===== src/rtl/mux_scan_pkg.sv =====
// Shared constants, FSM state encoding and the channel-to-select mapping
// used by the 4:1 mux scan controller.
package mux_scan_pkg;

    localparam int unsigned NUM_CH = 4;

    typedef enum logic [1:0] {
        IDLE,
        SETTLE,
        SAMPLE,
        DONE
    } state_t;

    // The mux stage wires its select lines swapped and inverted relative to
    // the channel number: c0->11, c1->01, c2->10, c3->00.
    function automatic logic [1:0] ch2sel(input logic [1:0] c);
        return {~c[0], ~c[1]};
    endfunction

endpackage


===== src/rtl/dwell_timer.sv =====
// Settle-time down-counter: load restarts the dwell interval, en counts it
// down, zero flags that the interval has elapsed.
module dwell_timer #(
    parameter int unsigned DWELL = 1
) (
    input  logic clk,
    input  logic rst,
    input  logic load,
    input  logic en,
    output logic zero
);

    // Loading DWELL-1 makes the SETTLE state last exactly DWELL cycles,
    // since the FSM leaves SETTLE on the cycle the count reads zero.
    localparam logic [3:0] LOAD_VAL = (DWELL == 0) ? 4'd0 : 4'(DWELL - 1);

    logic [3:0] cnt_q;

    always_ff @(posedge clk or posedge rst) begin
        if (rst) begin
            cnt_q <= '0;
        end else if (load) begin
            cnt_q <= LOAD_VAL;
        end else if (en && (cnt_q != '0)) begin
            cnt_q <= cnt_q - 4'd1;
        end
    end

    assign zero = (cnt_q == '0);

endmodule


===== src/rtl/mux_scan_ctrl.sv =====
// Scans the four channels of a downstream 4:1 mux, settling DWELL cycles per
// channel, and publishes the captured 4-bit word with a one-cycle valid.
module mux_scan_ctrl
    import mux_scan_pkg::*;
#(
    parameter int unsigned DWELL = 1
) (
    input  logic       clk,
    input  logic       rst,
    input  logic       start,
    input  logic       abort,
    input  logic       mux_out,
    output logic [1:0] sel,
    output logic [3:0] data,
    output logic       valid,
    output logic       busy
);

    localparam state_t CH_ENTRY = (DWELL == 0) ? SAMPLE : SETTLE;

    state_t     state_q, state_d;
    logic [1:0] ch_q, ch_d;
    logic [3:0] shadow_q;
    logic [3:0] data_q;
    logic       tmr_load, tmr_en, tmr_zero;
    logic       capture, commit;

    dwell_timer #(.DWELL(DWELL)) u_dwell_timer (
        .clk  (clk),
        .rst  (rst),
        .load (tmr_load),
        .en   (tmr_en),
        .zero (tmr_zero)
    );

    always_ff @(posedge clk or posedge rst) begin
        if (rst) begin
            state_q  <= IDLE;
            ch_q     <= '0;
            shadow_q <= '0;
            data_q   <= '0;
        end else begin
            state_q <= state_d;
            ch_q    <= ch_d;
            if (capture) shadow_q[ch_q] <= mux_out;
            if (commit)  data_q <= shadow_q;
        end
    end

    always_comb begin
        state_d  = state_q;
        ch_d     = ch_q;
        tmr_load = 1'b0;
        tmr_en   = 1'b0;
        capture  = 1'b0;
        commit   = 1'b0;
        unique case (state_q)
            IDLE: begin
                if (start && !abort) begin
                    ch_d     = '0;
                    tmr_load = 1'b1;
                    state_d  = CH_ENTRY;
                end
            end
            SETTLE: begin
                if (abort) begin
                    ch_d    = '0;
                    state_d = IDLE;
                end else if (tmr_zero) begin
                    state_d = SAMPLE;
                end else begin
                    tmr_en = 1'b1;
                end
            end
            SAMPLE: begin
                if (abort) begin
                    ch_d    = '0;
                    state_d = IDLE;
                end else begin
                    capture = 1'b1;
                    if (ch_q == 2'(NUM_CH - 1)) begin
                        state_d = DONE;
                    end else begin
                        ch_d     = ch_q + 2'd1;
                        tmr_load = 1'b1;
                        state_d  = CH_ENTRY;
                    end
                end
            end
            DONE: begin
                ch_d    = '0;
                state_d = IDLE;
                commit  = !abort;
            end
            default: state_d = IDLE;
        endcase
    end

    // An abort during DONE withdraws the pulse, so data keeps its old word.
    assign sel   = ch2sel(ch_q);
    assign busy  = (state_q != IDLE);
    assign valid = (state_q == DONE) && !abort;
    assign data  = valid ? shadow_q : data_q;

endmodule


===== config.mk =====
export PLATFORM = asap7
export DESIGN_NAME = mux_scan_ctrl
export DESIGN_NICKNAME = d
export VERILOG_FILES = /design/src/rtl/mux_scan_pkg.sv /design/src/rtl/dwell_timer.sv /design/src/rtl/mux_scan_ctrl.sv
export SDC_FILE = /design/constraint.sdc
export NUM_CORES = 1
export LEC_CHECK = 0
export ABC_AREA = 0
export BUFFER_PORTS_ARGS = -buffer_cell BUFx2_ASAP7_75t_R
export CAP_MARGIN = 10
export CORE_MARGIN = 1
export CORE_UTILIZATION = 40
export CORNER = TC
export DETAILED_ROUTE_END_ITERATION = 6
export HOLD_SLACK_MARGIN = 8.0
export SLEW_MARGIN = 20
export SYNTH_ARGS = -nofsm -noshare
export SYNTH_HDL_FRONTEND = slang
export SYNTH_HIERARCHICAL = 1
export SYNTH_MINIMUM_KEEP_SIZE = 0
export SYNTH_SLANG_ARGS = --single-unit
export TNS_END_PERCENT = 30

===== constraint.sdc =====
# times in ps, capacitances in fF
create_clock -name clk -period 460 [get_ports clk]
set_clock_uncertainty 10 [all_clocks]
set_input_delay 138 -clock clk [delete_from_list [all_inputs] [get_ports clk]]
set_output_delay 138 -clock clk [all_outputs]
set_load 2 [all_outputs]

-- Yosys cells after proc, flatten, opt, wreduce, memory -nomap -nowiden
Index checks and enable logic that the tools add are counted.
- register bits: 16
- bits of input ports: 5
- output and inout bits: 8
- word-level logic and storage cells: 58
- add/sub/neg operators: 2
- magnitude comparators: 2
- eq/ne operators: 8
- multiplexer cells: 27
- bitwise operators: 2
- reductions and logical operators: 12
- operators with widths (kind ; number):
    two-way mux 2 bit ; 9
    one-hot mux 2 bit (4 select lines) ; 2
    two-way mux 4 bit ; 3
    two-way mux 1 bit ; 10
    == test 2 bit (second input constant) ; 3
    != test 3 bit (second input constant) ; 2
    bitwise mux 4 bit ; 1
    logical AND 1 bit ; 4
    zero test 4 bit ; 1
    != test 2 bit (second input constant) ; 2
    nonzero test 2 bit ; 2
    nonzero test 4 bit ; 1
    subtractor 4 x 1 -> 4 bit (second input constant) ; 1
    < comparator 2 x 3 -> 1 bit (second input constant) ; 1
    AND reduction 3 bit ; 1
    adder 2 x 1 -> 2 bit (second input constant) ; 1
    demux 1 bit (select 2 bit) ; 1
    == test 2 x 1 -> 1 bit (second input constant) ; 1
    >= comparator 2 x 1 -> 1 bit (second input constant) ; 1
    zero test 2 bit ; 1
    NOT 1 bit ; 2
    one-hot mux 1 bit (2 select lines) ; 1
    AND reduction 2 bit ; 1
    zero test 1 bit ; 1

-- Depth between registers and ports, before layout
Gate-level depths: netlist of the first run.
- depth after elaboration: 7
- mapped depth: 6

-- By module
Netlist of the first run, hierarchy kept.
- modules (own cells, without submodules) (module ; instances ; cells each ; area an instance (sq um) ; sequential area each (sq um)):
    mux_scan_ctrl ; 1 ; 73 ; 9.900 ; 4.549
    dwell_timer ; 1 ; 21 ; 3.193 ; 1.516

-- Worst setup path after synthesis of the first run
No wires, ideal clock.
- path kind: input-to-output
- from: in abort
- to: out data[1]
- data arrival time: 248.4 ps
- required time: 312.0 ps
- path slack: 63.6 ps
- stages on the path: 5
- buffers on the path: 2
- cell sequence: BUFx6f OR3x1 BUFx6f NAND2x1 OA21x2
- cells in the longest elaborated chain, start to end: 3
- ends and longest elaborated chain (item ; line ; source):
    start, declared ; mux_scan_ctrl.sv:11 ; input logic abort,
    zero test 1 bit ; mux_scan_ctrl.sv:102 ; assign valid = (state_q == DONE) && !abort;
    logical AND 1 bit ; mux_scan_ctrl.sv:102 ;
    two-way mux 4 bit ; mux_scan_ctrl.sv:103 ; assign data = valid ? shadow_q : data_q;
    end, declared ; mux_scan_ctrl.sv:14 ; output logic [3:0] data,
Every way passes these cells.

-- Worst setup path after layout of the first run
- from: in abort
- to: out data[3]
The elaborated chain is that of the path after synthesis.

==> results by group, run 1 <==
Outcome
  • Status: finished clean

Worst setup path
  • CP required: 312 ps
  • WS Path Type: primary input to output port
  • Cell mode on critical path: BUFx2
  • CP max stage cell: OR3x1
  • CP startpoint kind: primary input
  • WP buf/inv: 2
  • CP cell instances: BUFx2, OR3x1, NAND2x1, OA21x2, BUFx2
  • Crit Path Max Fanout: 8
  • Crit-path leading delay family: simple AND/OR/NAND/NOR gates
  • Crit path capture type: output port
  • Arrival time worst endpoint: between 200 and 300 ps
  • Max stage delay on crit path: roughly 53 ps

Global route
  • Vias in the first global route: ~850
  • Largest net degree at the start of global routing: 13
  • First-pass GRT wire length: approximately 370 µm
  • All-Layer GR Usage: 0.0482
  • GR Overflow Total: 0

Timing
  • Final Cycle Share: 0.925
  • Final setup violation count: 0
  • RSZ-0062 raised after global routing: no
  • Fmax: between 2 and 2.5 GHz
  • Tmin final: ~430 ps
  • Final setup TNS: 0 ps
  • Max-slew violations: 0
  • Worst-margin pin slew: around 110 ps
  • Rel. slew slack: 0.668
  • Endpoints failing hold: 0

Power and ir drop
  • LEAKAGE: 11.2 nW
  • Power per cell area: 5700 nW/µm²
  • Design Power: 0.0905 mW
  • Max VDD drop: roughly 2.2 mV

Placement
  • GP Congestion: ~0.47
  • PortBufs: 12
  • Final HPWL DP: around 170 µm

Routing
  • Vias: 877
  • M2 wire length: 90 µm
  • Drt total wl: roughly 210 µm
  • Drt first pass iters: 2
  • Starting DRC count in detailed routing: 11
  • M3 wire length: 101 µm
  • DRC viols: 0
  • DR WL M4: roughly 15 µm
  • Vias per cell: approximately 5.4
  • Wire per inst: roughly 1.3 µm
  • Antenna Nets Post-Route: 0

Synthesis
  • XOR/XNOR Fraction of Synth Area: 0.0122
  • Asr flop ratio synth: 1.00
  • Post-Synthesis Cells: 94
  • Most frequent cells after synthesis: INVx1 (17), DFFASRHQNx1 (16), NAND2x1 (9), OA21x2 (9), AND4x2 (6)
  • Post-Syn Area: 13.1 µm²
  • Synth area leader: DFFASRHQNx1
  • Post-synthesis compound-gate area fraction: 0.175
  • Syn avg cell area: around 0.14 µm²
  • Top FF cell, synth: DFFASRHQNx1
  • Most frequent cell after synthesis: INVx1
  • Ys Warns: 33
  • Main combinational cell family by area after synthesis: simple AND/OR/NAND/NOR gates
  • Adder-cell area share of the yosys netlist: 0
  • Top-area cell type share of the netlist area: 0.463
  • Post-synthesis sequential area ratio: 0.463
  • Post-synthesis cell type count: 22
  • Post-synthesis register bit count: 16
  • Simple-gate share of the synthesized area: 0.243
  • Synth area leaders: DFFASRHQNx1 (46%), OA21x2 (7.0%), NAND2x1 (6.0%)

Clock tree
  • CTS Sinks: 16
  • Post-CTS Resized: 0
  • Cts hold-fix bufs: 0
  • Clock Latency Late Sink: 45 ps
  • Postcts setup bufs: 0
  • Max Root-Sink Buffers: 2
  • Root buf cell: BUFx2
  • H-tree depth: 1
  • Cts bufs inserted: 3
  • Worst-path clk slew: 30 ps
  • CTS tree: done

Die
  • Starting Density: 0.428
  • Die Wd: slightly below 8 µm
  • Core area: a little over 30 µm²
  • Die area: 59.6 µm²
  • Io pins: 13
  • Site row count: 20
  • DIE HEIGHT: 7.72 µm

Finish
  • Share of layout cells above drive strength 1: 0.317
  • Final-layout fill cell count: 169
  • Inserted Diodes: 0
  • Area grow syn2layout: 21.4%
  • # nets final: around 130

Min path
  • Worst hold-check path type: flip-flop to flip-flop

Job
  • Max-cap violations: 0
-- cell type report --
class	count	area, µm²	area share
sequential	16	6.07	0.382
multi-input combinational	54	5.63	0.354
tap	40	1.17	0.0734
timing repair buffer	15	1.14	0.0716
inverter	18	0.802	0.0505
tie	16	0.700	0.0440
clock buffer	4	0.394	0.0248
-- path summary, 6_finish.rpt --
| path | cells past startpoint | start | to | slack, ps |
|---|---|---|---|---|
| max | 5 | abort | data[3] | 35 |
| min | 1 | data_q[0] | data_q[0] | 46 |
| max reg2reg | 6 | u_dwell_timer/cnt_q[2] | u_dwell_timer/cnt_q[2] | 176 |
| min reg2reg | 1 | data_q[0] | data_q[0] | 46 |
| max in group asynchronous | 2 | rst | data_q[1] | 311 |
| min in group asynchronous | 2 | rst | u_dwell_timer/cnt_q[3] | 81 |
-- through the flow --
stage | cells | util | setup slack, ps | instance area (µm²) | hold WS, ps
2_1_floorplan | 108 | - | 63.6 | 13.7 | 45.1
6_report | 163 | 0.519 | 34.5 | 15.9 | 46.2
4_1_cts | 163 | 0.519 | 32.0 | 15.9 | 47.0
3_5_place_dp | 159 | 0.506 | 32.2 | 15.5 | 47.7
5_1_grt | 163 | 0.519 | 28.1 | 15.9 | 47.5
3_3_place_gp | 159 | 0.506 | 34.0 | 15.5 | 46.8
-- registers in the layout, summed over array words and instances, names as in the netlist --
signal / count
ch_q: 2
data_q: 4
shadow_q: 4
state_q: 2
u_dwell_timer/cnt_q: 4
-- worst register-to-register path, stage by stage, from the launching register on --
cell and delay (ps):
DFFASRHQNx1 84, AND4x2 36, OR4x1 39, INVx1 23, AND3x4 34, AND3x1 25, OA21x2 21
-- report_power, final --
part	leakage, nW	total [mW]	internal (mW)	switching, mW
clock network	0.443	0.0275	0.0140	0.0135
logic	8.19	0.0237	0.0109	0.0128
registers	2.53	0.0393	0.0362	0.00310
total	11.2	0.0905	0.0611	0.0294
-- placed cells by master (no fill, tap or decap), drive strengths merged, types with 3 or more instances in the layout --
cell       count
OA21           9
AOI21          5
NAND2          9
INV           18
TIEHI         16
DFFASRHQN     16
AND4           7
AND3           4
BUF           19
OR3            5
AO32           3
AO21           3
NOR2           5
-- metal layers --
metal | share of wire | track usage
M7 | 0 | 0
M2 | 0.42 | 0.113
M3 | 0.48 | 0.0889
M4 | 0.071 | 0.0182
M6 | 0 | 0
M5 | 0.024 | 0.0179
-- kinds of logic (layout without fill, tap and decap cells) --
kind of cell / count (synthesis) / in the layout
other cells: 2 / 16
compound gates: 21 / 21
xor+xnor: 1 / 1
simple gates: 32 / 32
flops: 16 / 16
buf+inv: 22 / 37
No activity file was read; power rests on OpenSTA's default activity.
==> inputs of run 2 (changes only) <==
--- a/config.mk
+++ b/config.mk
@@ -13,6 +13,7 @@
 export CORNER = TC
 export DETAILED_ROUTE_END_ITERATION = 6
 export HOLD_SLACK_MARGIN = 8.0
+export SETUP_SLACK_MARGIN = 40.0
 export SLEW_MARGIN = 20
 export SYNTH_ARGS = -nofsm -noshare
 export SYNTH_HDL_FRONTEND = slang
==> run 2 against run 1 <==
Critical path depth stayed put. Register-to-register slack is essentially flat. Die area is the same. Utilization rose by 1.1 points. Highest routed layer unchanged.
==> results by group, run 2 (same netlist as run 1, synthesis figures left out) <==
Global route
  • All-Layer GR Usage: 0.0483
  • Largest net degree at the start of global routing: 13
  • Vias in the first global route: 845
  • GR Overflow Total: 0
  • First-pass GRT wire length: around 370 µm

Worst setup path
  • Cell mode on critical path: BUFx3
  • Crit Path Max Fanout: 8
  • Arrival time worst endpoint: 266 ps
  • CP startpoint: abort
  • Max stage delay on crit path: ~46 ps
  • Crit-path leading delay family: simple AND/OR/NAND/NOR gates
  • WP buf/inv: 2
  • CP startpoint kind: primary input
  • CP cell instances: BUFx3, OR3x2, NAND2x1, OA21x2, BUFx3
  • CP max stage cell: OR3x2
  • Crit Reg-Reg Startpoint: u_dwell_timer/cnt_q[2]
  • CP required: about 310 ps
  • WS Path Type: primary input to output port
  • Crit path capture type: output port

Timing
  • RSZ-0062 raised after global routing: no
  • Final setup violation count: 0
  • Endpoints failing hold: 0
  • Final setup TNS: 0 ps
  • Tmin final: 414 ps
  • Rel. slew slack: 0.671
  • Final Cycle Share: 0.900
  • Worst-margin pin slew: about 110 ps
  • Setup WS post-layout: 46.0 ps
  • Max-slew violations: 0
  • Fmax: approximately 2.4 GHz

Power and ir drop
  • Max VDD drop: between 2 and 2.5 mV
  • Combinational fraction of design power: 0.279
  • Power per cell area: between 5000 and 6000 nW/µm²
  • Net Sw Frac: 0.321
  • LEAKAGE: 11.9 nW
  • P_sw: a little under 0.03 mW
  • Design Power: approximately 0.09 mW
  • Flop pwr share: 0.425
  • Clock power share: 0.296
  • Power Internal: ~0.063 mW

Die
  • Die Wd: about 7.7 µm
  • Starting Density: 0.428
  • Site row count: 20
  • Io pins: 13
  • Core area: between 30 and 40 µm²
  • Die area: slightly below 60 µm²
  • DIE HEIGHT: around 7.7 µm

Clock tree
  • Cts bufs inserted: 3
  • Max Root-Sink Buffers: 2
  • Root buf cell: BUFx2
  • Clock Latency Late Sink: about 45 ps
  • H-tree depth: 1
  • Worst-path clk slew: 30 ps
  • CTS tree: done
  • CTS Sinks: 16

Routing
  • Antenna Nets Post-Route: 0
  • Starting DRC count in detailed routing: 14
  • Drt total wl: around 210 µm
  • Vias per cell: between 5 and 6
  • Vias: ~900
  • Drt first pass iters: 2
  • DRC viols: 0
  • Wire per inst: 1.29 µm

Placement
  • Worst slack at placement: ~32 ps
  • PortBufs: 12
  • GP Congestion: 0.469
  • Final HPWL DP: 167 µm
  • Placed insts: between 150 and 200

Finish
  • Commonest non-fill, non-tap cell in the layout: INVx1
  • Largest regs: data_q (4), shadow_q (4), u_dwell_timer/cnt_q (4)
  • Final-layout fill cell count: 170
  • Area grow syn2layout: 24.1%
  • Post-route insts no fill: approximately 170
  • # nets final: between 100 and 150
  • Inserted Diodes: 0
  • Share of layout cells above drive strength 1: 0.341
  • Commonest cells after routing, fill and taps aside: INVx1 (17), DFFASRHQNx1 (16), TIEHIx1 (16)

Min path
  • Worst hold-check path type: flip-flop to flip-flop
  • Worst hold start: data_q[0]

Job
  • Max-cap violations: 0

Outcome
  • Status: finished clean
## run 2: power by group through the flow
stage / combinational [mW] / sequential, mW / clock, mW
4_1_cts: 0.0240 / 0.0394 / 0.0279
6_report: 0.0258 / 0.0393 / 0.0273
3_3_place_gp: 0.0236 / 0.0404 / 0
2_1_floorplan: 0.0179 / 0.0402 / 0
3_5_place_dp: 0.0239 / 0.0403 / 0
5_1_grt: 0.0271 / 0.0396 / 0.0290
## run 2: worst reg2reg max path, stage delays in order (launching register included)
cell         delay, ps
DFFASRHQNx1         83
AND4x2              36
OR4x1               39
INVx1               23
AND3x4              34
AND3x1              25
OA21x2              21
## run 2: worst paths after layout
| check | to | slack, ps | cells after the start |
|---|---|---|---|
| min | data_q[0] | 46 | 1 |
| min in group asynchronous | u_dwell_timer/cnt_q[3] | 81 | 2 |
| max | data[1] | 46 | 5 |
| max in group asynchronous | data_q[1] | 311 | 2 |
| min reg2reg | data_q[0] | 46 | 1 |
| max reg2reg | u_dwell_timer/cnt_q[2] | 176 | 6 |
## run 2: metrics by stage
| stage | utilization | hold WS, ps | cell area (µm²) |
|---|---|---|---|
| finish | 0.530 | 46.3 | 16.2 |
| global route | 0.530 | 47.7 | 16.2 |
| CTS | 0.520 | 47.0 | 15.9 |
| detailed placement | 0.506 | 47.7 | 15.5 |
| global placement | 0.506 | 46.8 | 15.5 |
| floorplan | - | 45.1 | 13.7 |
## run 2: cell type report
class                   count  area, µm²  share of cell area
flip-flops and latches     16       6.07               0.373
inverters                  18      0.802              0.0494
multi-input cells          54       5.64               0.347
tie cells                  16      0.700              0.0431
repair buffers             18       1.47              0.0907
well taps                  40       1.17              0.0718
clock buffers               4      0.394              0.0242
## run 2: routing by layer
layer	wire length [µm]	vias to the layer above	GRT usage
M7	0	-	0
M6	0	0	0
M5	5	0	0.0179
M4	17	9	0.0182
M3	102	43	0.0895
M2	89	488	0.113
M1	-	358	-
## run 2: what timing repair did
action	in CTS	in global routing
hold buffers	0	0
gates resized for setup	1	4
pin swaps	0	2
hold endpoints to repair	0	0
setup buffers	0	3
setup endpoints to repair	4	4
==> inputs of run 3 (changes only) <==
==> constraint.sdc (replaced) <==
# times in ps, capacitances in fF
create_clock -name clk -period 460 [get_ports clk]
set_clock_uncertainty 10 [all_clocks]
set_input_delay 46 -clock clk [delete_from_list [all_inputs] [get_ports clk]]
set_output_delay 46 -clock clk [all_outputs]
set_load 2 [all_outputs]
==> run 3 against run 2 <==
Die area is the same. Largest cell class unchanged. Clock power shrank 32%. Non-clock buffer count shrank 5. Global-route usage shrank 0.075 points. Power shrank 12%.
==> results by group, run 3 (same netlist as run 1, synthesis figures left out) <==
Timing
  • Worst-margin pin slew: approximately 110 ps
  • Rel. slew slack: 0.670
  • Fmax: around 2.9 GHz
  • Final Cycle Share: 0.744
  • Tmin final: between 300 and 400 ps
  • Final setup TNS: 0 ps
  • Max-slew violations: 0
  • RSZ-0062 raised after global routing: no
  • Final setup violation count: 0
  • Endpoints failing hold: 0

Finish
  • Cell area after layout: between 15 and 20 µm²
  • # nets final: 127
  • Share of layout cells above drive strength 1: 0.300
  • Commonest non-fill, non-tap cell in the layout: INVx1
  • Final-layout fill cell count: 181
  • Reg area: just over 6 µm²
  • Area grow syn2layout: 18.6%
  • Commonest cells after routing, fill and taps aside: INVx1 (17), DFFASRHQNx1 (16), TIEHIx1 (16), BUFx2 (16)
  • Area of the multi-input gates: around 5.6 µm²
  • Layout Utilization: 0.507
  • Post-route insts no fill: 160
  • Inserted Diodes: 0
  • Largest regs: data_q (4), shadow_q (4), u_dwell_timer/cnt_q (4)

Power and ir drop
  • P_sw: approximately 0.028 mW
  • Power Internal: approximately 0.054 mW
  • Power per cell area: ~5200 nW/µm²
  • Flop pwr share: 0.496
  • Design Power: between 0.08 and 0.09 mW
  • Combinational fraction of design power: 0.274
  • Clock power share: 0.230
  • Max VDD drop: approximately 2.3 mV
  • Net Sw Frac: 0.341
  • LEAKAGE: ~11 nW

Routing
  • Starting DRC count in detailed routing: 26
  • Drt total wl: around 210 µm
  • Wire per inst: 1.30 µm
  • DRC viols: 0
  • Drt first pass iters: 3
  • Vias per cell: roughly 5.3
  • Vias: around 850
  • Antenna Nets Post-Route: 0

Worst setup path
  • WP buf/inv: 1
  • Crit-path leading delay family: flip-flops
  • CP startpoint kind: flip-flop
  • Number of cells on the critical path: 4
  • CP startpoint: state_q[0]
  • WS Path Type: flip-flop to output port
  • Arrival time worst endpoint: ~290 ps
  • R2R cell count: 6
  • Crit Reg-Reg Endpoint: u_dwell_timer/cnt_q[2]
  • Crit path capture type: output port
  • R2r setup slk: around 150 ps
  • CP max stage cell: DFFASRHQNx1
  • CP cell instances: OR3x1, NAND2x1, OA21x2, BUFx2
  • Max stage delay on crit path: 102 ps
  • Crit Path Max Fanout: 13
  • Crit Reg-Reg Startpoint: state_q[1]
  • CP required: around 400 ps

Placement
  • DP Area: between 15 and 20 µm²
  • Placed insts: between 150 and 200
  • Final HPWL DP: approximately 160 µm
  • PortBufs: 12
  • GP Congestion: slightly below 0.5

Global route
  • Routing usage on M3: 0.0905
  • GR Overflow Total: 0
  • Largest net degree at the start of global routing: 14
  • First-pass GRT wire length: ~370 µm
  • All-Layer GR Usage: 0.0475
  • Top Usage Layer GRT: M2
  • Grt M2 use: 0.108
  • Vias in the first global route: roughly 850
  • GR M4 Demand/Resource: 0.0189

Clock tree
  • Post-CTS Resized: 0
  • H-tree depth: 1
  • CTS tree: done
  • Cts hold-fix bufs: 1
  • Root buf cell: BUFx2
  • Clock Latency Late Sink: between 40 and 50 ps
  • Worst-path clk slew: about 27 ps
  • CTS Sinks: 16
  • Max Root-Sink Buffers: 2
  • Cts bufs inserted: 3
  • Postcts setup bufs: 0

Die
  • DIE HEIGHT: 7.72 µm
  • Die area: 59.6 µm²
  • Site row count: 20
  • Die Wd: between 7 and 8 µm
  • Starting Density: 0.428
  • Core area: 30.6 µm²
  • Io pins: 13

Min path
  • Worst hold-check path type: primary input to async pin

Outcome
  • Status: finished clean

Job
  • Max-cap violations: 0
==> run 3: changes by cell type in the layout (fill, tap and decap cells not counted), sizes merged <==
cell / previous run / this run
BUF: 22 / 16
==> run 3: area by class of cell <==
| class | count | share of cell area |
|---|---|---|
| Clock buffer | 3 | 0.0141 |
| Inverter | 18 | 0.0516 |
| Multi-Input combinational cell | 54 | 0.362 |
| Sequential cell | 16 | 0.391 |
| Tap cell | 40 | 0.0751 |
| Tie cell | 16 | 0.0451 |
| Timing Repair Buffer | 13 | 0.0610 |
==> run 3: worst max path at each step <==
stage	end	slack [ps]
floorplan	u_dwell_timer/cnt_q[2]	192
global placement	u_dwell_timer/cnt_q[2]	161
detailed placement	u_dwell_timer/cnt_q[2]	157
CTS	data[1]	119
global route	data[1]	106
finish	data[1]	118
==> run 3: per-layer routing <==
layer  share of wire  wire length, µm  up-vias
M1                 -                -      347
M2              0.40               83      467
M3              0.49              102       31
M4             0.072               15        7
M5             0.029                6        0
M6                 0                0        0
M7                 0                0        -
==> run 3: worst reg2reg max path, stage by stage, from the launching register on <==
cell and delay, ps:
DFFASRHQNx1 100, INVx1 39, OR4x1 43, INVx1 23, AND3x4 34, AND3x1 25
OA21x2 21
==> run 3: through the flow <==
| step | setup WS (ps) | hold WS [ps] |
|---|---|---|
| floorplan | 192 | 23.5 |
| finish | 118 | 9.11 |
| global route | 106 | 9.57 |
| detailed placement | 157 | 44.2 |
| CTS | 119 | 9.58 |
| global placement | 161 | 43.4 |
==> run 3: power groups by stage <==
stage,combinational (mW),clock [mW],sequential [mW]
floorplan,0.0179,0,0.0402
global placement,0.0220,0,0.0412
detailed placement,0.0222,0,0.0413
CTS,0.0224,0.0194,0.0403
global route,0.0237,0.0207,0.0407
finish,0.0223,0.0187,0.0403
